Note: the PDK is modified. The flow below ran on ASAP7 with modified .lib files, in which the cells' delays, pin capacitances and power were randomly rescaled. The results are therefore not those of the original ASAP7. The other PDK files (.lef, .gds, wire RC) are unchanged.

$ cat src/rtl/lcd_pkg.sv
// Shared definitions for the LCD command queue.
//   ENTRY_W  : width of one queued entry {kind[1:0], data[15:0]}
//   kind_e   : entry kind encodings KIND_C / KIND_D8 / KIND_D16
//   state_e  : issue FSM encodings IDLE / ISSUE / SETTLE / WAIT
//   entry_t  : packed view of one FIFO entry
package lcd_pkg;

  localparam int ENTRY_W = 18;

  typedef enum logic [1:0] {
    KIND_C   = 2'd0,
    KIND_D8  = 2'd1,
    KIND_D16 = 2'd2
  } kind_e;

  typedef enum logic [1:0] {
    IDLE   = 2'd0,
    ISSUE  = 2'd1,
    SETTLE = 2'd2,
    WAIT   = 2'd3
  } state_e;

  typedef struct packed {
    kind_e       kind;
    logic [15:0] data;
  } entry_t;

endpackage

$ cat src/rtl/lcd_cmd_queue_if.sv
// Bus between the CPU-side LCD register, the queue and the LCD SPI driver.
//   loadC/loadD8/loadD16/in : CPU write strobes and write data
//   out                     : status word read by the CPU
//   lcd_load*/lcd_in        : replayed strobes and data towards the LCD driver
//   lcd_busy                : LCD driver transfer in progress
// master = CPU plus LCD driver environment, slave = the queue.
interface lcd_cmd_queue_if;
  logic        loadC;
  logic        loadD8;
  logic        loadD16;
  logic [15:0] in;
  logic [15:0] out;
  logic        lcd_loadC;
  logic        lcd_loadD8;
  logic        lcd_loadD16;
  logic [15:0] lcd_in;
  logic        lcd_busy;

  modport master (
    output loadC, loadD8, loadD16, in, lcd_busy,
    input  out, lcd_loadC, lcd_loadD8, lcd_loadD16, lcd_in
  );

  modport slave (
    input  loadC, loadD8, loadD16, in, lcd_busy,
    output out, lcd_loadC, lcd_loadD8, lcd_loadD16, lcd_in
  );
endinterface

$ cat src/rtl/lcd_fifo.sv
// Synchronous FIFO, power-of-two depth.
//   clk, rst_n : clock, asynchronous active-low reset
//   push/wdata : write request; ignored when full unless popping in the same cycle
//   pop/rdata  : read request; rdata is the head entry, combinational
//   count      : entries held (0..DEPTH), full, empty
module lcd_fifo #(
  parameter int  WIDTH = 18,
  parameter int  DEPTH = 16,
  localparam int AW    = $clog2(DEPTH)
) (
  input  logic             clk,
  input  logic             rst_n,
  input  logic             push,
  input  logic             pop,
  input  logic [WIDTH-1:0] wdata,
  output logic [WIDTH-1:0] rdata,
  output logic [AW:0]      count,
  output logic             full,
  output logic             empty
);

  logic [WIDTH-1:0] mem [DEPTH];
  logic [AW-1:0]    wptr;
  logic [AW-1:0]    rptr;
  logic             wr_en;
  logic             rd_en;

  assign full  = (count == (AW+1)'(DEPTH));
  assign empty = (count == '0);
  assign rd_en = pop && !empty;
  assign wr_en = push && (!full || rd_en);
  assign rdata = mem[rptr];

  // NOTE: storage has no reset; pointers and count define which entries are valid.
  always_ff @(posedge clk) begin
    if (wr_en) mem[wptr] <= wdata;
  end

  // Pointers are exactly AW bits wide, so they wrap modulo DEPTH on their own.
  always_ff @(posedge clk or negedge rst_n) begin
    if (!rst_n) begin
      wptr  <= '0;
      rptr  <= '0;
      count <= '0;
    end else begin
      if (wr_en) wptr <= wptr + 1'b1;
      if (rd_en) rptr <= rptr + 1'b1;
      case ({wr_en, rd_en})
        2'b10:   count <= count + 1'b1;
        2'b01:   count <= count - 1'b1;
        default: count <= count;
      endcase
    end
  end

endmodule

$ cat src/rtl/lcd_cmd_queue.sv
// Write queue between the memory-mapped LCD register and the LCD SPI driver.
// The CPU writes at full rate; entries are replayed one at a time, each
// waiting for the driver's busy to clear. The CPU polls the status word.
//   clk, rst_n : clock, asynchronous active-low reset
//   bus        : lcd_cmd_queue_if.slave (CPU strobes/data, status, LCD side)
//   drop_count : dropped-write counter, present only with LCD_QUEUE_STATS_EN
// Status word: [15]=busy [14]=full [13]=overflow (sticky) [DEPTH_W:0]=count.
// Optional feature macro: LCD_QUEUE_STATS_EN.
module lcd_cmd_queue
  import lcd_pkg::*;
#(
  parameter int DEPTH   = 16,
  parameter int DEPTH_W = 4
) (
  input  logic              clk,
  input  logic              rst_n,
  lcd_cmd_queue_if.slave    bus
`ifdef LCD_QUEUE_STATS_EN
  ,
  output logic [15:0]       drop_count
`endif
);

  entry_t           wr_entry;
  entry_t           head;
  logic             any_load;
  logic             pop;
  logic             drop;
  logic             full;
  logic             empty;
  logic [DEPTH_W:0] count;
  logic             overflow;
  kind_e            kind_r;
  logic [15:0]      lcd_in_r;
  state_e           state_q;
  state_e           state_d;

  // Write arbitration: simultaneous strobes collapse to one entry, C > D16 > D8.
  assign any_load = bus.loadC || bus.loadD8 || bus.loadD16;

  // NOTE: every always_comb output gets a default first so no latch is inferred.
  always_comb begin
    wr_entry.kind = KIND_D8;
    wr_entry.data = {8'h00, bus.in[7:0]};
    if (bus.loadC) begin
      wr_entry.kind = KIND_C;
    end else if (bus.loadD16) begin
      wr_entry.kind = KIND_D16;
      wr_entry.data = bus.in;
    end
  end

  lcd_fifo #(
    .WIDTH (ENTRY_W),
    .DEPTH (DEPTH)
  ) u_fifo (
    .clk   (clk),
    .rst_n (rst_n),
    .push  (any_load),
    .pop   (pop),
    .wdata (wr_entry),
    .rdata (head),
    .count (count),
    .full  (full),
    .empty (empty)
  );

  // A write into a full queue survives only if the head leaves that cycle.
  assign drop = any_load && full && !pop;

  // NOTE: sequential state uses non-blocking assignments only.
  always_ff @(posedge clk or negedge rst_n) begin
    if (!rst_n) overflow <= 1'b0;
    else if (drop) overflow <= 1'b1;
  end

`ifdef LCD_QUEUE_STATS_EN
  always_ff @(posedge clk or negedge rst_n) begin
    if (!rst_n) drop_count <= '0;
    else if (drop && (drop_count != 16'hFFFF)) drop_count <= drop_count + 16'd1;
  end
`endif

  // Issue FSM: state register.
  always_ff @(posedge clk or negedge rst_n) begin
    if (!rst_n) state_q <= IDLE;
    else        state_q <= state_d;
  end

  // Issue FSM: next state. SETTLE gives the driver one cycle to raise busy,
  // so busy still high from a previous transfer is never seen in IDLE.
  always_comb begin
    state_d = state_q;
    case (state_q)
      IDLE:    if (!empty) state_d = ISSUE;
      ISSUE:   state_d = SETTLE;
      SETTLE:  state_d = WAIT;
      WAIT:    if (!bus.lcd_busy) state_d = IDLE;
      default: state_d = IDLE;
    endcase
  end

  // Issue FSM: outputs. Strobes decode straight from state so reset kills them at once.
  always_comb begin
    pop             = (state_q == IDLE) && !empty;
    bus.lcd_loadC   = (state_q == ISSUE) && (kind_r == KIND_C);
    bus.lcd_loadD8  = (state_q == ISSUE) && (kind_r == KIND_D8);
    bus.lcd_loadD16 = (state_q == ISSUE) && (kind_r == KIND_D16);
  end

  // Popped entry is held here so lcd_in stays stable for the whole transfer.
  always_ff @(posedge clk or negedge rst_n) begin
    if (!rst_n) begin
      kind_r   <= KIND_C;
      lcd_in_r <= '0;
    end else if (pop) begin
      kind_r   <= head.kind;
      lcd_in_r <= head.data;
    end
  end

  assign bus.lcd_in = lcd_in_r;

  always_comb begin
    bus.out            = '0;
    bus.out[15]        = (count != '0) || (state_q != IDLE);
    bus.out[14]        = full;
    bus.out[13]        = overflow;
    bus.out[DEPTH_W:0] = count;
  end

endmodule

$ cat src/flat_wrapper.sv
// flat-port wrapper written by rule: the top's interface ports become plain ports
module lcd_cmd_queue_flat import lcd_pkg::*;
#(
  parameter int DEPTH   = 16,
  parameter int DEPTH_W = 4
)
  (clk, rst_n, bus_loadC, bus_loadD8, bus_loadD16, bus_in, bus_lcd_busy, bus_out, bus_lcd_loadC, bus_lcd_loadD8, bus_lcd_loadD16, bus_lcd_in);
  lcd_cmd_queue_if bus_i ();
  input  logic clk;
  input  logic rst_n;
  input wire logic [$bits(bus_i.loadC)-1:0] bus_loadC;
  input wire logic [$bits(bus_i.loadD8)-1:0] bus_loadD8;
  input wire logic [$bits(bus_i.loadD16)-1:0] bus_loadD16;
  input wire logic [$bits(bus_i.in)-1:0] bus_in;
  input wire logic [$bits(bus_i.lcd_busy)-1:0] bus_lcd_busy;
  output wire logic [$bits(bus_i.out)-1:0] bus_out;
  output wire logic [$bits(bus_i.lcd_loadC)-1:0] bus_lcd_loadC;
  output wire logic [$bits(bus_i.lcd_loadD8)-1:0] bus_lcd_loadD8;
  output wire logic [$bits(bus_i.lcd_loadD16)-1:0] bus_lcd_loadD16;
  output wire logic [$bits(bus_i.lcd_in)-1:0] bus_lcd_in;
  assign bus_i.loadC = bus_loadC;
  assign bus_i.loadD8 = bus_loadD8;
  assign bus_i.loadD16 = bus_loadD16;
  assign bus_i.in = bus_in;
  assign bus_i.lcd_busy = bus_lcd_busy;
  assign bus_out = bus_i.out;
  assign bus_lcd_loadC = bus_i.lcd_loadC;
  assign bus_lcd_loadD8 = bus_i.lcd_loadD8;
  assign bus_lcd_loadD16 = bus_i.lcd_loadD16;
  assign bus_lcd_in = bus_i.lcd_in;
  lcd_cmd_queue #(.DEPTH(DEPTH), .DEPTH_W(DEPTH_W)) u_core (.clk(clk), .rst_n(rst_n), .bus(bus_i));
endmodule
$ cat config.mk
export PLATFORM = asap7
export DESIGN_NAME = lcd_cmd_queue_flat
export DESIGN_NICKNAME = d
export VERILOG_FILES = /design/src/rtl/lcd_pkg.sv /design/src/rtl/lcd_cmd_queue_if.sv /design/src/rtl/lcd_fifo.sv /design/src/rtl/lcd_cmd_queue.sv /design/src/flat_wrapper.sv
export SDC_FILE = /design/constraint.sdc
export NUM_CORES = 1
export LEC_CHECK = 0
export BC_NLDM_LIB_FILES = /design/modified/asap7sc7p5t_AO_RVT_FF_nldm_211120.lib /design/modified/asap7sc7p5t_INVBUF_RVT_FF_nldm_220122.lib /design/modified/asap7sc7p5t_OA_RVT_FF_nldm_211120.lib /design/modified/asap7sc7p5t_SIMPLE_RVT_FF_nldm_211120.lib /design/modified/asap7sc7p5t_SEQ_RVT_FF_nldm_220123.lib
export BUFFER_PORTS_ARGS = -buffer_cell BUFx2_ASAP7_75t_R
export CORE_ASPECT_RATIO = 0.75
export CORE_MARGIN = 1
export CORE_UTILIZATION = 61
export CORNER = BC
export DETAILED_ROUTE_END_ITERATION = 6
export GPL_TIMING_DRIVEN = 1
export PLACE_DENSITY = 0.81
export SLEW_MARGIN = 20
export SYNTH_ARGS = -nofsm -noshare
export SYNTH_HDL_FRONTEND = slang
export SYNTH_SLANG_ARGS = --single-unit
$ cat constraint.sdc
# times in ps, capacitances in fF
create_clock -name clk -period 470 [get_ports clk]
set_clock_uncertainty 10 [all_clocks]
set_input_delay 47 -clock clk [delete_from_list [all_inputs] [get_ports clk]]
set_output_delay 47 -clock clk [all_outputs]
set_load 1 [all_outputs]
$ cat asap7_excerpts/config.mk
# Some lines of asap7/config.mk
# The design's config.mk overrides what is set with ?=.
export DONT_USE_CELLS          = *x1p*_ASAP7* *xp*_ASAP7*
export DONT_USE_CELLS          += SDF* ICG*
export MIN_ROUTING_LAYER       ?= M2
export MIN_CLK_ROUTING_LAYER   ?= M4
export MAX_ROUTING_LAYER       ?= M7
$ cat asap7_excerpts/tech.lef
# Some lines of asap7/lef/asap7_tech_1x_201209.lef
LAYER M1
  TYPE ROUTING ;
  DIRECTION VERTICAL ;
  PITCH 0.036 ;
  WIDTH 0.018 ;
END M1
LAYER M2
  TYPE ROUTING ;
  DIRECTION HORIZONTAL ;
  WIDTH 0.018 ;
  PITCH 0.045 0.036 ;
END M2
LAYER M3
  TYPE ROUTING ;
  DIRECTION VERTICAL ;
  PITCH 0.036 ;
  WIDTH 0.018 ;
END M3
LAYER M4
  TYPE ROUTING ;
  DIRECTION HORIZONTAL ;
  PITCH 0.048 ;
  WIDTH 0.024 ;
END M4
LAYER M5
  TYPE ROUTING ;
  DIRECTION VERTICAL ;
  PITCH 0.048 ;
  WIDTH 0.024 ;
END M5
LAYER M6
  TYPE ROUTING ;
  DIRECTION HORIZONTAL ;
  PITCH 0.064 ;
  WIDTH 0.032 ;
END M6
LAYER M7
  TYPE ROUTING ;
  DIRECTION VERTICAL ;
  PITCH 0.064 ;
  WIDTH 0.032 ;
  TYPE ROUTING ;
  DIRECTION VERTICAL ;
END M7
# Some lines of asap7/lef/asap7sc7p5t_28_R_1x_220121a.lef
SITE asap7sc7p5t
  CLASS CORE ;
  SIZE 0.054 BY 0.270 ;
END asap7sc7p5t
$ cat asap7_excerpts/setRC.tcl
# Some lines of asap7/setRC.tcl
# Resistance in kohm and capacitance in fF, per um of wire. Final timing uses extracted values instead.
set_layer_rc -layer M2 -resistance 4.62311E-02 -capacitance 1.84542E-01
set_layer_rc -layer M3 -resistance 3.63251E-02 -capacitance 1.53955E-01
set_layer_rc -layer M4 -resistance 2.03083E-02 -capacitance 1.89434E-01
set_layer_rc -layer M5 -resistance 1.93005E-02 -capacitance 1.71593E-01
set_layer_rc -layer M6 -resistance 1.18619E-02 -capacitance 1.76146E-01
set_layer_rc -layer M7 -resistance 1.25311E-02 -capacitance 1.47030E-01
set_wire_rc -signal -resistance 3.23151E-02 -capacitance 1.73323E-01
set_wire_rc -clock -resistance 5.13971E-02 -capacitance 1.44549E-01
$ cat asap7_excerpts/modified/cells.lib
/* Modified .lib (not the original ASAP7 values) */
/* Excerpt of the modified library that the flow read. It holds, for a selection of cell families,
   the type with the most instances after synthesis of the first run. It also covers part of the
   worst setup path after synthesis of the first run. Delay tables are given for some arcs of that
   path, cut to the rows and columns near its slews and loads. Of an arc's conditions, only those
   that set its delay on the path are kept. The other tables are samples, cut to their first index
   points. All files have the units and conditions of the first. Everything else is left out. */
/* /design/modified/asap7sc7p5t_AO_RVT_FF_nldm_211120.lib (modified) */
library (asap7sc7p5t_AO_RVT_FF_nldm_211120) {
  delay_model : table_lookup;
  capacitive_load_unit (1,ff);
  leakage_power_unit : "1pW";
  time_unit : "1ps";
  voltage_unit : "1V";
  nom_voltage : 0.77;
  lu_table_template (delay_template_7x7_x1) {
    variable_1 : input_net_transition;
    variable_2 : total_output_net_capacitance;
  }
  cell (AO21x1_ASAP7_75t_R) {
    area : 0.08748;
    leakage_power () {
      value : 156.649;
    }
    pin (Y) {
      direction : output;
      function : "(A1 * A2) + (B)";
    }
    pin (A1) {
      direction : input;
      capacitance : 0.657208;
      rise_capacitance : 0.657208;
      fall_capacitance : 0.648293;
    }
    pin (A2) {
      direction : input;
      capacitance : 0.672223;
      rise_capacitance : 0.672223;
      fall_capacitance : 0.672041;
    }
    pin (B) {
      direction : input;
      capacitance : 0.672531;
      rise_capacitance : 0.664427;
      fall_capacitance : 0.672531;
    }
  }
  cell (AO32x1_ASAP7_75t_R) {
    area : 0.11664;
    pin (Y) {
      direction : output;
      function : "(A1 * A2 * A3) + (B1 * B2)";
      timing () {
        related_pin : "B2";
        timing_sense : positive_unate;
        timing_type : combinational;
        when : "(A1 * A2 * !A3 * B1)";
        cell_fall (delay_template_7x7_x1) {
          index_1 ("5, 10, 20");
          index_2 ("0.72, 1.44");
          values ( \
            "23.044, 25.7688", \
            "24.6008, 27.3363", \
            "28.0551, 30.7682" \
          );
        }
      }
    }
    pin (A1) {
      direction : input;
      capacitance : 0.589289;
      rise_capacitance : 0.584095;
      fall_capacitance : 0.589289;
    }
    pin (A2) {
      direction : input;
      capacitance : 0.497921;
      rise_capacitance : 0.497921;
      fall_capacitance : 0.494371;
    }
    pin (A3) {
      direction : input;
      capacitance : 0.548495;
      rise_capacitance : 0.548495;
      fall_capacitance : 0.544662;
    }
    pin (B1) {
      direction : input;
      capacitance : 0.515064;
      rise_capacitance : 0.514269;
      fall_capacitance : 0.515064;
    }
    pin (B2) {
      direction : input;
      capacitance : 0.469674;
      rise_capacitance : 0.469674;
      fall_capacitance : 0.464232;
    }
  }
}
/* /design/modified/asap7sc7p5t_INVBUF_RVT_FF_nldm_220122.lib (modified) */
library (asap7sc7p5t_INVBUF_RVT_FF_nldm_211120) {
  lu_table_template (delay_template_7x7_x1) {
    variable_1 : input_net_transition;
    variable_2 : total_output_net_capacitance;
  }
  cell (BUFx2_ASAP7_75t_R) {
    area : 0.0729;
    leakage_power () {
      value : 144.384;
    }
    pin (Y) {
      direction : output;
      function : "A";
    }
    pin (A) {
      direction : input;
      capacitance : 0.54819;
      rise_capacitance : 0.54819;
      fall_capacitance : 0.547871;
    }
  }
  cell (BUFx6f_ASAP7_75t_R) {
    area : 0.1458;
    pin (Y) {
      direction : output;
      function : "A";
      timing () {
        related_pin : "A";
        timing_sense : positive_unate;
        timing_type : combinational;
        cell_rise (delay_template_7x7_x1) {
          index_1 ("10, 20");
          index_2 ("2.88, 5.76, 11.52");
          values ( \
            "18.3675, 20.8012, 24.9945", \
            "22.0182, 24.4801, 28.6916" \
          );
        }
      }
    }
    pin (A) {
      direction : input;
      capacitance : 1.2665;
      rise_capacitance : 1.2665;
      fall_capacitance : 1.26314;
    }
  }
  cell (INVx1_ASAP7_75t_R) {
    area : 0.04374;
    leakage_power () {
      value : 73.7126;
    }
    pin (Y) {
      direction : output;
      function : "!A";
      timing () {
        related_pin : "A";
        timing_sense : negative_unate;
        timing_type : combinational;
        cell_fall (delay_template_7x7_x1) {
          index_1 ("10, 20, 40, 80");
          index_2 ("1.44, 2.88");
          values ( \
            "9.92089, 14.2121", \
            "12.7003, 17.9486", \
            "16.2709, 23.3679", \
            "20.6562, 30.0263" \
          );
        }
      }
    }
    pin (A) {
      direction : input;
      capacitance : 0.622182;
      rise_capacitance : 0.622147;
      fall_capacitance : 0.622182;
    }
  }
}
/* /design/modified/asap7sc7p5t_OA_RVT_FF_nldm_211120.lib (modified) */
library (asap7sc7p5t_OA_RVT_FF_nldm_211120) {
  lu_table_template (delay_template_7x7_x1) {
    variable_1 : input_net_transition;
    variable_2 : total_output_net_capacitance;
  }
  power_lut_template (power_template_7x7_x1) {
    variable_1 : input_transition_time;
    variable_2 : total_output_net_capacitance;
  }
  cell (OAI21x1_ASAP7_75t_R) {
    area : 0.11664;
    leakage_power () {
      value : 213.369;
    }
    pin (Y) {
      direction : output;
      function : "(!A1 * !A2) + (!B)";
      timing () {
        related_pin : "A1";
        timing_sense : negative_unate;
        timing_type : combinational;
        cell_rise (delay_template_7x7_x1) {
          index_1 ("5, 10, 20");
          index_2 ("0.72, 1.44");
          values ( \
            "6.40424, 8.01363", \
            "7.6688, 9.25294", \
            "9.7792, 11.7386" \
          );
        }
      }
      internal_power () {
        related_pin : "B";
        when : "(!A1 * A2)";
        rise_power (power_template_7x7_x1) {
          index_1 ("5, 10, 20");
          index_2 ("0.72, 1.44, 2.88");
          values ( \
            "0.291415, 0.29705, 0.304887", \
            "0.284664, 0.288064, 0.295249", \
            "0.284745, 0.287325, 0.290014" \
          );
        }
      }
    }
    pin (A1) {
      direction : input;
      capacitance : 1.18964;
      rise_capacitance : 1.18964;
      fall_capacitance : 1.17592;
    }
    pin (A2) {
      direction : input;
      capacitance : 1.03576;
      rise_capacitance : 1.03451;
      fall_capacitance : 1.03576;
    }
    pin (B) {
      direction : input;
      capacitance : 1.32373;
      rise_capacitance : 1.32314;
      fall_capacitance : 1.32373;
    }
  }
}
/* /design/modified/asap7sc7p5t_SIMPLE_RVT_FF_nldm_211120.lib (modified) */
library (asap7sc7p5t_SIMPLE_RVT_FF_nldm_250407) {
  lu_table_template (delay_template_7x7) {
    variable_1 : input_net_transition;
    variable_2 : total_output_net_capacitance;
  }
  power_lut_template (power_template_7x7) {
    variable_1 : input_transition_time;
    variable_2 : total_output_net_capacitance;
  }
  cell (AND2x2_ASAP7_75t_R) {
    area : 0.08748;
    cell_leakage_power : 100.528;
    leakage_power () {
      value : 100.528;
    }
    pin (Y) {
      direction : output;
      function : "(A * B)";
    }
    pin (A) {
      direction : input;
      capacitance : 0.401524;
      rise_capacitance : 0.401524;
      fall_capacitance : 0.393508;
    }
    pin (B) {
      direction : input;
      capacitance : 0.409678;
      rise_capacitance : 0.409059;
      fall_capacitance : 0.409678;
    }
  }
  cell (AND5x2_ASAP7_75t_R) {
    area : 0.2916;
    pin (Y) {
      direction : output;
      function : "(A * B * C * D * E)";
      timing () {
        related_pin : "B";
        timing_sense : positive_unate;
        timing_type : combinational;
        cell_rise (delay_template_7x7) {
          index_1 ("10, 20, 40");
          index_2 ("5.76, 11.52");
          values ( \
            "36.6604, 46.6325", \
            "38.9477, 48.9217", \
            "42.9616, 53.0564" \
          );
        }
      }
    }
    pin (A) {
      direction : input;
      capacitance : 0.771507;
      rise_capacitance : 0.769129;
      fall_capacitance : 0.771507;
    }
    pin (B) {
      direction : input;
      capacitance : 0.737406;
      rise_capacitance : 0.737406;
      fall_capacitance : 0.715389;
    }
    pin (C) {
      direction : input;
      capacitance : 0.759977;
      rise_capacitance : 0.759977;
      fall_capacitance : 0.737768;
    }
    pin (D) {
      direction : input;
      capacitance : 0.736334;
      rise_capacitance : 0.736334;
      fall_capacitance : 0.711597;
    }
    pin (E) {
      direction : input;
      capacitance : 0.728013;
      rise_capacitance : 0.728013;
      fall_capacitance : 0.703249;
    }
  }
  cell (FAx1_ASAP7_75t_R) {
    area : 0.20412;
    cell_leakage_power : 334.489;
    leakage_power () {
      value : 334.489;
    }
    pin (CON) {
      direction : output;
      function : "(!A * !B) + (!A * !CI) + (!B * !CI)";
      timing () {
        related_pin : "CI";
        timing_sense : negative_unate;
        timing_type : combinational;
        when : "(!A * B)";
        cell_rise (delay_template_7x7) {
          index_1 ("10, 20, 40");
          index_2 ("2.88, 5.76");
          values ( \
            "21.1465, 33.1327", \
            "23.6042, 35.6342", \
            "28.6841, 40.7197" \
          );
        }
      }
    }
    pin (SN) {
      direction : output;
      function : "(A * B * !CI) + (A * !B * CI) + (!A * B * CI) + (!A * !B * !CI)";
    }
    pin (A) {
      direction : input;
      capacitance : 2.12501;
      rise_capacitance : 2.12501;
      fall_capacitance : 2.12306;
    }
    pin (B) {
      direction : input;
      capacitance : 2.33166;
      rise_capacitance : 2.32826;
      fall_capacitance : 2.33166;
    }
    pin (CI) {
      direction : input;
      capacitance : 1.71734;
      rise_capacitance : 1.715;
      fall_capacitance : 1.71734;
    }
  }
  cell (NAND2x1_ASAP7_75t_R) {
    area : 0.08748;
    cell_leakage_power : 82.5158;
    leakage_power () {
      value : 82.5158;
    }
    pin (Y) {
      direction : output;
      function : "(!A) + (!B)";
      timing () {
        related_pin : "B";
        timing_sense : negative_unate;
        timing_type : combinational;
        cell_fall (delay_template_7x7) {
          index_1 ("40, 80");
          index_2 ("0.72, 1.44");
          values ( \
            "7.84205, 10.6818", \
            "9.12839, 12.797" \
          );
        }
      }
    }
    pin (A) {
      direction : input;
      capacitance : 1.13293;
      rise_capacitance : 1.13293;
      fall_capacitance : 1.09758;
    }
    pin (B) {
      direction : input;
      capacitance : 1.13458;
      rise_capacitance : 1.13289;
      fall_capacitance : 1.13458;
    }
  }
  cell (NOR2x2_ASAP7_75t_R) {
    area : 0.1458;
    cell_leakage_power : 221.113;
    leakage_power () {
      value : 221.113;
    }
    pin (Y) {
      direction : output;
      function : "(!A * !B)";
      timing () {
        related_pin : "A";
        timing_sense : negative_unate;
        timing_type : combinational;
        cell_rise (delay_template_7x7) {
          index_1 ("5, 10");
          index_2 ("1.44, 2.88");
          values ( \
            "6.55651, 8.40758", \
            "7.71024, 9.62573" \
          );
        }
      }
    }
    pin (A) {
      direction : input;
      capacitance : 1.60232;
      rise_capacitance : 1.54947;
      fall_capacitance : 1.60232;
    }
    pin (B) {
      direction : input;
      capacitance : 1.6922;
      rise_capacitance : 1.6922;
      fall_capacitance : 1.68899;
    }
  }
  cell (OR3x1_ASAP7_75t_R) {
    area : 0.08748;
    cell_leakage_power : 84.4558;
    leakage_power () {
      value : 84.4558;
    }
    pin (Y) {
      direction : output;
      function : "(A) + (B) + (C)";
      internal_power () {
        related_pin : "C";
        rise_power (power_template_7x7) {
          index_1 ("5, 10, 20");
          index_2 ("0.72, 1.44");
          values ( \
            "0.222589, 0.229873", \
            "0.217048, 0.22284", \
            "0.21185, 0.217029" \
          );
        }
      }
    }
    pin (A) {
      direction : input;
      capacitance : 0.719065;
      rise_capacitance : 0.719065;
      fall_capacitance : 0.717714;
    }
    pin (B) {
      direction : input;
      capacitance : 0.674506;
      rise_capacitance : 0.661606;
      fall_capacitance : 0.674506;
    }
    pin (C) {
      direction : input;
      capacitance : 0.710895;
      rise_capacitance : 0.696479;
      fall_capacitance : 0.710895;
    }
  }
  cell (OR5x1_ASAP7_75t_R) {
    area : 0.11664;
    pin (Y) {
      direction : output;
      function : "(A) + (B) + (C) + (D) + (E)";
      timing () {
        related_pin : "E";
        timing_sense : positive_unate;
        timing_type : combinational;
        cell_fall (delay_template_7x7) {
          index_1 ("10, 20, 40");
          index_2 ("0.72, 1.44");
          values ( \
            "31.0501, 34.0907", \
            "32.4464, 35.4893", \
            "34.729, 37.7861" \
          );
        }
      }
    }
    pin (A) {
      direction : input;
      capacitance : 0.624074;
      rise_capacitance : 0.624074;
      fall_capacitance : 0.62198;
    }
    pin (B) {
      direction : input;
      capacitance : 0.574726;
      rise_capacitance : 0.562192;
      fall_capacitance : 0.574726;
    }
    pin (C) {
      direction : input;
      capacitance : 0.572521;
      rise_capacitance : 0.55938;
      fall_capacitance : 0.572521;
    }
    pin (D) {
      direction : input;
      capacitance : 0.572968;
      rise_capacitance : 0.558806;
      fall_capacitance : 0.572968;
    }
    pin (E) {
      direction : input;
      capacitance : 0.617814;
      rise_capacitance : 0.602749;
      fall_capacitance : 0.617814;
    }
  }
  cell (TIEHIx1_ASAP7_75t_R) {
    area : 0.04374;
    cell_leakage_power : 1.54807;
    leakage_power () {
      value : 1.54807;
    }
    pin (H) {
      direction : output;
      function : "1";
    }
  }
  cell (XNOR2x2_ASAP7_75t_R) {
    area : 0.16038;
    cell_leakage_power : 362.758;
    leakage_power () {
      value : 362.758;
    }
    pin (Y) {
      direction : output;
      function : "(A * B) + (!A * !B)";
      timing () {
        related_pin : "B";
        timing_sense : non_unate;
        timing_type : combinational;
        cell_rise (delay_template_7x7) {
          index_1 ("5, 10, 20");
          index_2 ("1.44, 2.88, 5.76");
          values ( \
            "19.8748, 22.1024, 26.0832", \
            "21.313, 23.5338, 27.5194", \
            "23.8947, 26.1141, 30.1027" \
          );
        }
      }
    }
    pin (A) {
      direction : input;
      capacitance : 1.04977;
      rise_capacitance : 1.04356;
      fall_capacitance : 1.04977;
    }
    pin (B) {
      direction : input;
      capacitance : 0.98391;
      rise_capacitance : 0.98391;
      fall_capacitance : 0.89067;
    }
  }
}
/* /design/modified/asap7sc7p5t_SEQ_RVT_FF_nldm_220123.lib (modified) */
library (asap7sc7p5t_SEQ_RVT_FF_nldm_220123) {
  lu_table_template (delay_template_7x7) {
    variable_1 : input_net_transition;
    variable_2 : total_output_net_capacitance;
  }
  power_lut_template (passive_power_template_7x1) {
    variable_1 : input_transition_time;
  }
  cell (DFFASRHQNx1_ASAP7_75t_R) {
    area : 0.37908;
    pin (QN) {
      direction : output;
      function : "IQN";
      timing () {
        related_pin : "CLK";
        timing_sense : non_unate;
        timing_type : rising_edge;
        cell_rise (delay_template_7x7) {
          index_1 ("5, 10");
          index_2 ("0.72, 1.44");
          values ( \
            "37.3133, 40.8806", \
            "38.8436, 42.421" \
          );
        }
      }
    }
    pin (CLK) {
      direction : input;
      capacitance : 0.488057;
      rise_capacitance : 0.488057;
      fall_capacitance : 0.487869;
    }
    pin (D) {
      direction : input;
      capacitance : 0.604726;
      rise_capacitance : 0.604726;
      fall_capacitance : 0.601896;
    }
    pin (RESETN) {
      direction : input;
      capacitance : 0.778822;
      rise_capacitance : 0.778822;
      fall_capacitance : 0.776294;
    }
    pin (SETN) {
      direction : input;
      capacitance : 1.12953;
      rise_capacitance : 1.12725;
      fall_capacitance : 1.12953;
    }
    ff (IQN,IQNN) {
      clear : "!SETN";
      clocked_on : "CLK";
      next_state : "!D";
      preset : "!RESETN";
    }
  }
  cell (DFFHQNx1_ASAP7_75t_R) {
    area : 0.2916;
    leakage_power () {
      value : 170.289;
    }
    pin (QN) {
      direction : output;
      function : "IQN";
    }
    pin (CLK) {
      direction : input;
      capacitance : 0.50635;
      rise_capacitance : 0.501926;
      fall_capacitance : 0.50635;
      internal_power () {
        when : "(!D * !QN)";
        fall_power (passive_power_template_7x1) {
          index_1 ("5, 10, 20");
          values ( \
            "0.686142, 0.680603, 0.675674" \
          );
        }
      }
    }
    pin (D) {
      direction : input;
      capacitance : 0.602709;
      rise_capacitance : 0.602709;
      fall_capacitance : 0.600678;
    }
    ff (IQN,IQNN) {
      clocked_on : "CLK";
      next_state : "!D";
    }
  }
}
The following results are with the modified .lib, not the original.
# == Use of the excerpt's cells after synthesis of the first run ==
# synth_cell_usage
cell_type,count,total_area_um2
OAI21x1,291,33.942
DFFHQNx1,288,83.981
OR3x1,179,15.659
AND2x2,139,12.160
BUFx2,138,10.060
AO21x1,133,11.635
INVx1,44,1.925
DFFASRHQNx1,34,12.889
NOR2x2,16,2.333
XNOR2x2,9,1.443
BUFx6f,6,0.875
NAND2x1,5,0.437
AO32x1,2,0.233
OR5x1,2,0.233
AND5x2,1,0.292
FAx1,1,0.204
TIEHIx1,1,0.044
other types (22),317,41.451
all cells,1606,229.795

# == Slew, load and delay along the worst setup path after synthesis of the first run ==
# No wires, ideal clock.
# synth_launch
path_kind,register -> register
launch_clk_at_ps,0.0
# synth_arcs
cell_type,arc,edge_in_out,input_slew_ps,load_cap_fF,cell_delay_ps
DFFASRHQNx1,CLK to QN,rise to rise,0.0,1.27,38.5
BUFx6f,A to Y,rise to rise,17.4,5.27,23.1
AND5x2,B to Y,rise to rise,12.8,1.27,29.5
BUFx6f,A to Y,rise to rise,13.3,8.74,24.2
OR3x1,B to Y,rise to rise,17.6,3.71,21.0
INVx1,A to Y,rise to fall,23.4,1.72,14.4
FAx1,CI to CON,fall to rise,17.5,4.24,28.6
NAND2x1,B to Y,rise to fall,51.6,0.62,7.8
OR5x1,E to Y,fall to fall,11.5,0.46,30.2
AO32x1,B2 to Y,fall to fall,9.8,0.89,25.2
XNOR2x2,B to Y,fall to rise,10.7,0.60,20.2
# synth_path_end
t_arrival_ps,262.6
required_ps,445.2
slack_ps,182.6

The following results are with the modified .lib, not the original.
==> impl_metrics.tcl, run 1 <==
set metrics [dict create \
    status "finished, final reports clean" \
    initial_core_util_pct 62.4 \
    synth.avg_cell_area_um2 0.143 \
    whs_endpoint "u_core.u_fifo.mem[0][7]$_DFFE_PP_" \
    cts_tree "built" \
    via_per_inst 9.04 \
    crit_chain "AND4x1 -> AO31x2 -> BUFx6f -> NOR2x2 -> OAI21x1" \
    gp_congestion 0.569 \
    cp.required_ps 543 \
    max_clock_freq_mhz 3110 \
    core_um2 368 \
    dpl-instance-area_um2 229 \
    fin_nets 1626 \
    port_buffers 48 \
    yosys.area.top_type "DFFHQNx1" \
    syn_inst 1606 \
    wl_um 4960 \
    area_growth_pct 3.29 \
    finalHoldViolations 0 \
    antenna_left 0 \
    dp.final_hpwl_um 3170 \
    dr.pass1.iters 4 \
    cts_root_buffer "BUFx8" \
    htree_levels 1 \
    min_period_over_period_pct 68.5 \
    drtIter0Drc 382 \
    finalSetupViolCount 0 \
    cts.clk_slew.worst_paths_ps 21 \
    synth_seq_cells 322 \
    dieWidth_um 24.4 \
    p_leak_uw 0.199 \
    synth_cell_types 39 \
    synth_common_cells "291 x OAI21x1, 288 x DFFHQNx1, 179 x OR3x1" \
    p_sw_share_pct 37.6 \
    ios 57 \
    rrSetupSlack_ps 148 \
    vias 15700 \
    nFillCells 1737 \
    clk_path_buf_depth 3 \
    maxSlewViolCount 0 \
    cp_max_fo 61 \
    grt_pass1_vias 13600 \
    clkPwrFrac_pct 15.5 \
    fp.dieH_um 18.8 \
    route.m4.wl_um 576 \
    min_path_cells 3 \
    fin_setup_tns_ps 0 \
    cp-start-kind "flip-flop" \
    drive_above_1_share_pct 30.6 \
    peakVddDrop_mv 6.23 \
    grt_first_pass_wirelength_um 7550 \
    postCtsSetupRepairBufs 0 \
    synth_top_area_share_pct 36.5 \
    wl_per_cell_um 2.86 \
    synth_flop_cell "DFFHQNx1" \
    clkLatencyLatePin_ps 97 \
    dieArea_um2 459 \
    rr_startpoint "u_core.u_fifo.count[2]$_DFFE_PN0P_" \
    reg2reg_to "u_core.u_fifo.mem[6][10]$_DFFE_PP_" \
    max_stage_delay_ps 63 \
    seq_power_share_pct 41.3 \
    route.detailed.drc 0 \
    cts.sink_count 322 \
    crit_slowest_cell "DFFASRHQNx1" \
    synth_seq_area_share_pct 42.2 \
    rows 61 \
    synth_most_common_cell "OAI21x1" \
    rsz0062_at_grt "no" \
    power.internal_uw 3250 \
    grt-ovfl-total 0 \
    yosys_warnings 1 \
    tightestPinTransition_ps 230 \
    antenna_cells 0 \
    cellPowerDensity_nw_per_um2 21900 \
    grt_max_degree 147 \
    route.m3.wl_um 2450 \
    min_from "bus_in[7]" \
    switchingPower_uw 1960 \
    slew_headroom_pct 28.2 \
    m2_length_um 1850 \
    track_usage_pct 12.9 \
    syn_area_um2 230 \
    synthArstFlopShare_pct 10.6 \
    cts_made_buffers 17 \
    rr_worst_depth 5 \
    arrival_ps 395 \
    power_frac_comb_pct 43.2 \
    drv_cap 0 \
    synth.top_cells.by_area "DFFHQNx1 37%, OAI21x1 15%, OR3x1 6.8%" \
    hold_path_class "in2reg" \
    post-route-cell-area_um2 237 \
    worstSetupPathType "reg2reg" \
    fin_crit_ps 322 \
    endpoint_kind "flip-flop" \
]
routing by layer:
| metal | share of wire (%) | global-route usage, % |
|---|---|---|
| M7 | 0 | 0 |
| M6 | 0.061 | 0 |
| M5 | 1.6 | 1.39 |
| M4 | 12 | 1.94 |
| M3 | 49 | 26.5 |
| M2 | 37 | 33.1 |
worst max-delay path, delay by kind of cell, from the launching register on:
kind                   cells  cell delay [ps]
AOI/OAI and AO/OA          2               58
buffers and inverters      1               53
DFF                        1               63
and+or+nand+nor            2               88
flip-flops by register name, summed over array words and instances (netlist names):
| signal | cells |
|---|---|
| u_core.u_fifo.mem | 288 |
| u_core.kind_r | 2 |
| u_core.overflow | 1 |
| u_core.u_fifo.rptr | 4 |
| u_core.bus.lcd_in | 16 |
| u_core.u_fifo.count | 5 |
| u_core.u_fifo.wptr | 4 |
| u_core.state_q | 2 |
layout make-up:
type / count / area, µm² / share of cell area, %
clock buffer: 21 / 6.56 / 2.76
clock inverter: 8 / 0.627 / 0.264
inverter: 44 / 1.95 / 0.823
multi-input combinational: 1079 / 118 / 49.7
sequential: 322 / 96.9 / 40.8
tap: 122 / 3.56 / 1.50
tie: 42 / 1.84 / 0.774
timing repair buffer: 97 / 8.00 / 3.37
timing repair:
action | in CTS | in global routing
hold endpoints to repair | 181 | 0
gates resized for setup | 0 | 0
hold buffers | 21 | 0
stage by stage:
step           power [µW]  hold slack [ps]  worst slack (ps)  util (%)  std cells
2_1_floorplan        4140             19.9               183         -       1646
3_3_place_gp         4370             22.1               148      62.1       1685
3_5_place_dp         4400             22.4               147      62.1       1685
4_1_cts              5170            0.243               169      64.5       1735
5_1_grt              5340            0.525               144      64.5       1735
6_report             5200             2.82               148      64.5       1735
how the worst max path moves through the flow:
stage	slack, ps	endpoint	start
final	148	u_core.u_fifo.mem[6][10]$_DFFE_PP_	u_core.u_fifo.count[2]$_DFFE_PN0P_
after global routing	144	u_core.u_fifo.mem[6][10]$_DFFE_PP_	u_core.u_fifo.count[2]$_DFFE_PN0P_
after CTS	169	bus_lcd_loadD8	u_core.state_q[0]$_DFFE_PN0P_
after detailed placement	147	u_core.u_fifo.mem[15][0]$_DFFE_PP_	bus_loadC
after global placement	148	u_core.u_fifo.mem[15][1]$_DFFE_PP_	bus_loadC
after floorplan	183	u_core.u_fifo.count[4]$_DFFE_PN0P_	u_core.u_fifo.count[2]$_DFFE_PN0P_
cell usage in the layout (no fill, tap or decap), types with 3 or more instances in the layout:
cell type | netlist | routed
AND2x2 | 139 | 139
AND4x1 | 5 | 5
AO21x1 | 133 | 133
AO222x2 | 18 | 18
AOI211x1 | 14 | 14
AOI221x1 | 58 | 58
BUFx16f | 0 | 14
BUFx2 | 138 | 69
BUFx24 | 0 | 3
BUFx3 | 10 | 19
BUFx6f | 6 | 9
BUFx8 | 0 | 3
DFFASRHQNx1 | 34 | 34
DFFHQNx1 | 288 | 288
INVx1 | 44 | 43
INVx3 | 0 | 6
NAND2x1 | 5 | 5
NOR2x2 | 16 | 16
OA211x2 | 15 | 15
OA21x2 | 129 | 129
OAI21x1 | 291 | 291
OR2x2 | 35 | 35
OR3x1 | 179 | 179
OR4x1 | 13 | 13
TIEHIx1 | 1 | 34
TIELOx1 | 1 | 8
XNOR2x2 | 9 | 9
cells by family after synthesis:
family	share of synthesized area, %
flops	42.2
buf+inv	6.48
xor+xnor	0.628
fa+ha+maj	0.0888
compound gates	34.4
other cells	0.0381
simple gates	16.2
power by group through the flow:
stage | Clock, µW | Sequential, µW | Combinational (µW)
floorplan | 0 | 2120 | 2020
global route | 829 | 2170 | 2330
finish | 806 | 2150 | 2250
CTS | 803 | 2150 | 2220
detailed placement | 0 | 2190 | 2210
global placement | 0 | 2180 | 2190
(Power assumes the default switching activity.)
==> run 2: changes to the inputs <==
- CORE_UTILIZATION: 61 -> 56
- PLACE_DENSITY: 0.81 -> 0.78
- clock period: 470 -> 270 ps (I/O delays scaled with it)
The following results are with the modified .lib, not the original.
==> impl_metrics.tcl, run 2 (synthesis gave the netlist of run 1 again) <==
set metrics [dict create \
    dr.pass1.iters 4 \
    rows 64 \
    antenna_cells 0 \
    cp-start-kind "flip-flop" \
    rr_worst_depth 5 \
    max_stage_delay_ps 54 \
    via_per_inst 8.55 \
    finalHoldViolations 0 \
    holdWs_ps 1.37 \
    cts_tree "built" \
    slew_headroom_pct 45.0 \
    gp_congestion 0.568 \
    wl_um 4920 \
    largest_reg_flops 288 \
    grt_pass1_vias 13900 \
    clk_path_buf_depth 3 \
    grt_max_degree 71 \
    drv_cap 0 \
    layout_commonest_cell "OAI21x1" \
    cellPowerDensity_nw_per_um2 37100 \
    port_buffers 48 \
    crit_chain "AND4x1 -> AO31x2 -> BUFx24 -> NOR2x2 -> OAI21x1" \
    fin_nets 1713 \
    drtIter0Drc 402 \
    failed_checks "setup timing" \
    dpl-instance-area_um2 235 \
    setup_ws_ps -4.12 \
    maxSlewViolCount 0 \
    fin_crit_ps 274 \
    min_path_cells 5 \
    hold_path_class "in2reg" \
    cp.buffers_inverters 1 \
    endpoint_kind "flip-flop" \
    fp.dieH_um 19.5 \
    grt_first_pass_wirelength_um 7570 \
    dp_slack_ps 8.95 \
    track_usage_pct 11.7 \
    drive_above_1_share_pct 34.4 \
    cts.clk_slew.worst_paths_ps 24 \
    dp.final_hpwl_um 3330 \
    utilization_pct 61.0 \
    finalSetupViolCount 11 \
    arrival_ps 345 \
    clkLatencyLatePin_ps 97 \
    tightestPinTransition_ps 176 \
    cp.required_ps 341 \
    dieWidth_um 25.4 \
    area_growth_pct 6.97 \
    wl_per_cell_um 2.69 \
    cts_root_buffer "BUFx8" \
    vias 15600 \
    largest-register "u_core.u_fifo.mem" \
    critPathTopFamily "simple AND/OR/NAND/NOR gates" \
    cp.depth 5 \
    max_clock_freq_mhz 3650 \
    status "finished with violations" \
    cts_made_buffers 17 \
    crit_slowest_cell "DFFASRHQNx1" \
    antenna_left 0 \
    peakVddDrop_mv 10.5 \
    dieArea_um2 496 \
    ios 57 \
    route.detailed.drc 0 \
    post-route-cell-area_um2 246 \
    core_um2 403 \
    htree_levels 1 \
    p_leak_uw 0.213 \
    cts.sink_count 322 \
    rsz0062_at_grt "yes" \
    grt-ovfl-total 0 \
    cp_max_fo 54 \
    final_cell_mix "291 x OAI21x1, 288 x DFFHQNx1, 178 x OR3x1" \
    min_period_over_period_pct 102 \
    worstSetupPathType "reg2reg" \
    initial_core_util_pct 57.0 \
]
## run 2: metrics by stage
step / total power [µW] / cells / setup TNS, ps
floorplan: 7210 / 1646 / -7.51
global placement: 7740 / 1744 / 0
detailed placement: 7810 / 1744 / 0
CTS: 9060 / 1818 / 0
global route: 9370 / 1828 / -66.6
finish: 9110 / 1828 / -32.3
## run 2: path summary, 6_finish.rpt
| path | from | to | slack (ps) |
|---|---|---|---|
| max | u_core.u_fifo.count[2]$_DFFE_PN0P_ | u_core.u_fifo.mem[3][15]$_DFFE_PP_ | -4 |
| min reg2reg | u_core.u_fifo.mem[6][9]$_DFFE_PP_ | u_core.u_fifo.mem[6][9]$_DFFE_PP_ | 22 |
| min | bus_in[8] | u_core.u_fifo.mem[11][8]$_DFFE_PP_ | 1 |
| max in group asynchronous | rst_n | u_core.bus.lcd_in[5]$_DFFE_PN0P_ | 197 |
| min in group asynchronous | rst_n | u_core.bus.lcd_in[13]$_DFFE_PN0P_ | 12 |
| max reg2reg | u_core.u_fifo.count[2]$_DFFE_PN0P_ | u_core.u_fifo.mem[3][15]$_DFFE_PP_ | -4 |
## run 2: final cells by class
class                   count  area, µm²
multi-input cells        1081        118
clock buffers              26       6.18
clock inverters             3      0.160
inverters                  44       2.03
fillers                  1907        157
tie cells                  42       1.84
repair buffers            182       16.7
flip-flops and latches    322       96.9
well taps                 128       3.73
## run 2: report_power, final
part           internal, µW  switching (µW)  leakage (µW)  total, µW
clock                   687             596        0.0101       1280
sequential             3100             601        0.0549       3700
combinational          1930            2200         0.148       4130
total                  5720            3400         0.213       9110
## run 2: tightest hold or removal path: stages
cell	delay [ps]
BUFx2	15
INVx1	7
OR3x1	47
OR3x1	21
OAI21x1	5
## run 2: routing by layer
metal  global-route usage (%)  wire [µm]  up-vias
M2                       29.9       1890     8752
M1                          -          -     5849
M7                          0          0        -
M4                       1.82        510       79
M5                       1.46         91        0
M6                          0          0        0
M3                       23.8       2440      955
## run 2: repair_timing
action / CTS / global route
hold endpoints to repair: 259 / 5
setup buffers: 4 / 5
cloned: 0 / 3
pin swaps: 0 / 6
resized for setup: 4 / 10
setup endpoints to repair: 4 / 57
hold buffers: 41 / 2
==> run 3: changes to the inputs <==
- ABC_AREA: not set -> 1
The following results are with the modified .lib, not the original.
==> impl_metrics.tcl, run 3 <==
set metrics [dict create \
    htree_levels 1 \
    final_cells 2075 \
    dieArea_um2 497 \
    clk_path_buf_depth 3 \
    drive_above_1_share_pct 29.7 \
    min_period_over_period_pct 98.1 \
    grt_first_pass_wirelength_um 7630 \
    dp.cells 1964 \
    final_cell_mix "326 x NAND2x1, 288 x DFFHQNx1, 278 x INVx1" \
    grt_max_degree 63 \
    holdWs_ps 1.35 \
    finalHoldViolations 0 \
    synth_flop_cell "DFFHQNx1" \
    finalSetupViolCount 0 \
    core_um2 404 \
    synth_seq_area_share_pct 42.1 \
    cp-start-kind "flip-flop" \
    cts_root_buffer "BUFx8" \
    dr.pass1.iters 4 \
    arrival_ps 342 \
    yosys_warnings 1 \
    reg2reg_to "u_core.u_fifo.mem[7][10]$_DFFE_PP_" \
    route.m3.wl_um 2250 \
    grt-ovfl-total 0 \
    synthArstFlopShare_pct 10.6 \
    wl_per_cell_um 2.43 \
    gp_congestion 0.572 \
    initial_core_util_pct 57.0 \
    utilization_pct 62.0 \
    max_clock_freq_mhz 3770 \
    antenna_left 0 \
    syn_area_um2 230 \
    clkPwrFrac_pct 13.9 \
    m2_length_um 1970 \
    peakVddDrop_mv 9.87 \
    clkLatencyLatePin_ps 97 \
    rr_worst_depth 10 \
    dp.final_hpwl_um 3390 \
    cts_tree "built" \
    cp.required_ps 347 \
    nFillCells 2005 \
    cellPowerDensity_nw_per_um2 38000 \
    worstSetupPathType "reg2reg" \
    synth_common_cells "327 x NAND2x1, 288 x DFFHQNx1, 282 x INVx1" \
    synth.top_cells.by_area "DFFHQNx1 36%, NAND2x1 12%, OA21x2 11%" \
    route.m4.wl_um 749 \
    rrSetupSlack_ps 5 \
    synth_top_area_share_pct 36.5 \
    whs_endpoint "u_core.u_fifo.mem[7][0]$_DFFE_PP_" \
    via_per_inst 7.60 \
    tightestPinTransition_ps 190 \
    route.detailed.drc 0 \
    slew_headroom_pct 40.8 \
    largest-register "u_core.u_fifo.mem" \
    cp_max_fo 12 \
    seq_power_share_pct 38.5 \
    power.internal_uw 5860 \
    largest_reg_flops 288 \
    min_path_cells 5 \
    hold_path_class "in2reg" \
    synth_seq_cells 322 \
    synth_most_common_cell "NAND2x1" \
    rr_startpoint "u_core.u_fifo.count[2]$_DFFE_PN0P_" \
    cts.clk_slew.worst_paths_ps 22 \
    rsz0062_at_grt "yes" \
    switchingPower_uw 3670 \
    port_buffers 48 \
    fin_nets 1960 \
    fp.dieH_um 19.6 \
    ios 57 \
    yosys.area.top_type "DFFHQNx1" \
    p_sw_share_pct 38.5 \
    layout_commonest_cell "NAND2x1" \
    track_usage_pct 12.1 \
    wl_um 5050 \
    endpoint_kind "flip-flop" \
    p_leak_uw 0.233 \
    antenna_cells 0 \
    drtIter0Drc 280 \
    dieWidth_um 25.4 \
    cts_made_buffers 17 \
    synth_cell_types 35 \
    drv_cap 0 \
    synth.avg_cell_area_um2 0.129 \
    area_growth_pct 8.74 \
    vias 15800 \
    maxSlewViolCount 0 \
    status "finished, final reports clean" \
    min_from "bus_in[0]" \
    power_frac_comb_pct 47.6 \
    cts.sink_count 322 \
    fin_crit_ps 265 \
    grt_pass1_vias 13900 \
    rows 64 \
    syn_inst 1792 \
]
==> run 3: cells by family after synthesis <==
kind of cell               count (synthesis)  share of synthesized area (%)
AOI/OAI and AO/OA                        606                           29.2
xor gates and xnor gates                  10                          0.696
adders and majority gates                  1                         0.0886
buffers and inverters                    428                           11.3
DFF                                      322                           42.1
other                                      2                         0.0380
and+or+nand+nor                          423                           16.6
==> run 3: layout make-up <==
class / instances / area, µm² / share of cell area (%)
Tie cell: 42 / 1.84 / 0.733
Tap cell: 128 / 3.73 / 1.49
Multi-Input combinational cell: 1040 / 108 / 42.9
Timing Repair Buffer: 226 / 21.1 / 8.41
Inverter: 288 / 12.8 / 5.11
Clock inverter: 2 / 0.146 / 0.0582
Sequential cell: 322 / 96.9 / 38.7
Clock buffer: 27 / 6.46 / 2.58
==> run 3: how the worst max path moves through the flow <==
stage / end / from / slack [ps] / depth (start not counted)
after floorplan: u_core.u_fifo.mem[15][11]$_DFFE_PP_ / u_core.u_fifo.count[0]$_DFFE_PN0P_ / 8 / 11
after global placement: u_core.u_fifo.mem[7][10]$_DFFE_PP_ / u_core.u_fifo.count[1]$_DFFE_PN0P_ / 4 / 10
after detailed placement: u_core.u_fifo.mem[7][10]$_DFFE_PP_ / u_core.u_fifo.count[1]$_DFFE_PN0P_ / 3 / 10
after CTS: bus_out[14] / u_core.u_fifo.count[2]$_DFFE_PN0P_ / 0.1 / 6
after global routing: bus_out[15] / u_core.u_fifo.count[2]$_DFFE_PN0P_ / -2 / 5
final: u_core.u_fifo.mem[7][10]$_DFFE_PP_ / u_core.u_fifo.count[2]$_DFFE_PN0P_ / 5 / 10
==> run 3: stage by stage <==
step	cell area (µm²)	TNS [ps]	total power, µW	setup WS (ps)
after floorplan	232	0	7410	7.71
after global placement	237	0	8070	4.09
after detailed placement	237	0	8140	2.91
after CTS	249	0	9460	0.127
after global routing	250	-2.87	9820	-2.40
final	250	0	9530	5.01
==> run 3: power groups by stage <==
stage,clock network (µW),logic (µW),registers (µW)
after global routing,1370,4750,3710
after CTS,1320,4470,3670
after floorplan,0,3740,3680
after global placement,0,4340,3730
after detailed placement,0,4400,3740
final,1320,4540,3670
==> run 3: timing repair <==
item / CTS / global route
endpoints found under the setup margin: 2 / 83
setup buffers: 3 / 13
gates resized for setup: 6 / 2
cloned: 0 / 3
hold endpoints to repair: 172 / 1
hold buffers: 62 / 1
pin swaps: 4 / 4
==> run 3: layer usage <==
layer | up-vias | GRT usage [%] | share of wire (%)
M7 | - | 0 | 0.040
M3 | 1125 | 22.7 | 45
M1 | 5957 | - | -
M4 | 78 | 3.61 | 15
M5 | 2 | 1.17 | 1.4
M2 | 8610 | 31.8 | 39
M6 | 2 | 0 | 0
==> run 3: critical path, cell delays in order (launching register included) <==
cell,delay [ps]
DFFASRHQNx1,48
NAND2x1,19
INVx2,9
NAND2x1,9
OR2x2,18
OAI21x1,14
BUFx3,31
OR2x2,33
BUFx3,36
NOR2x1,9
AO21x1,16
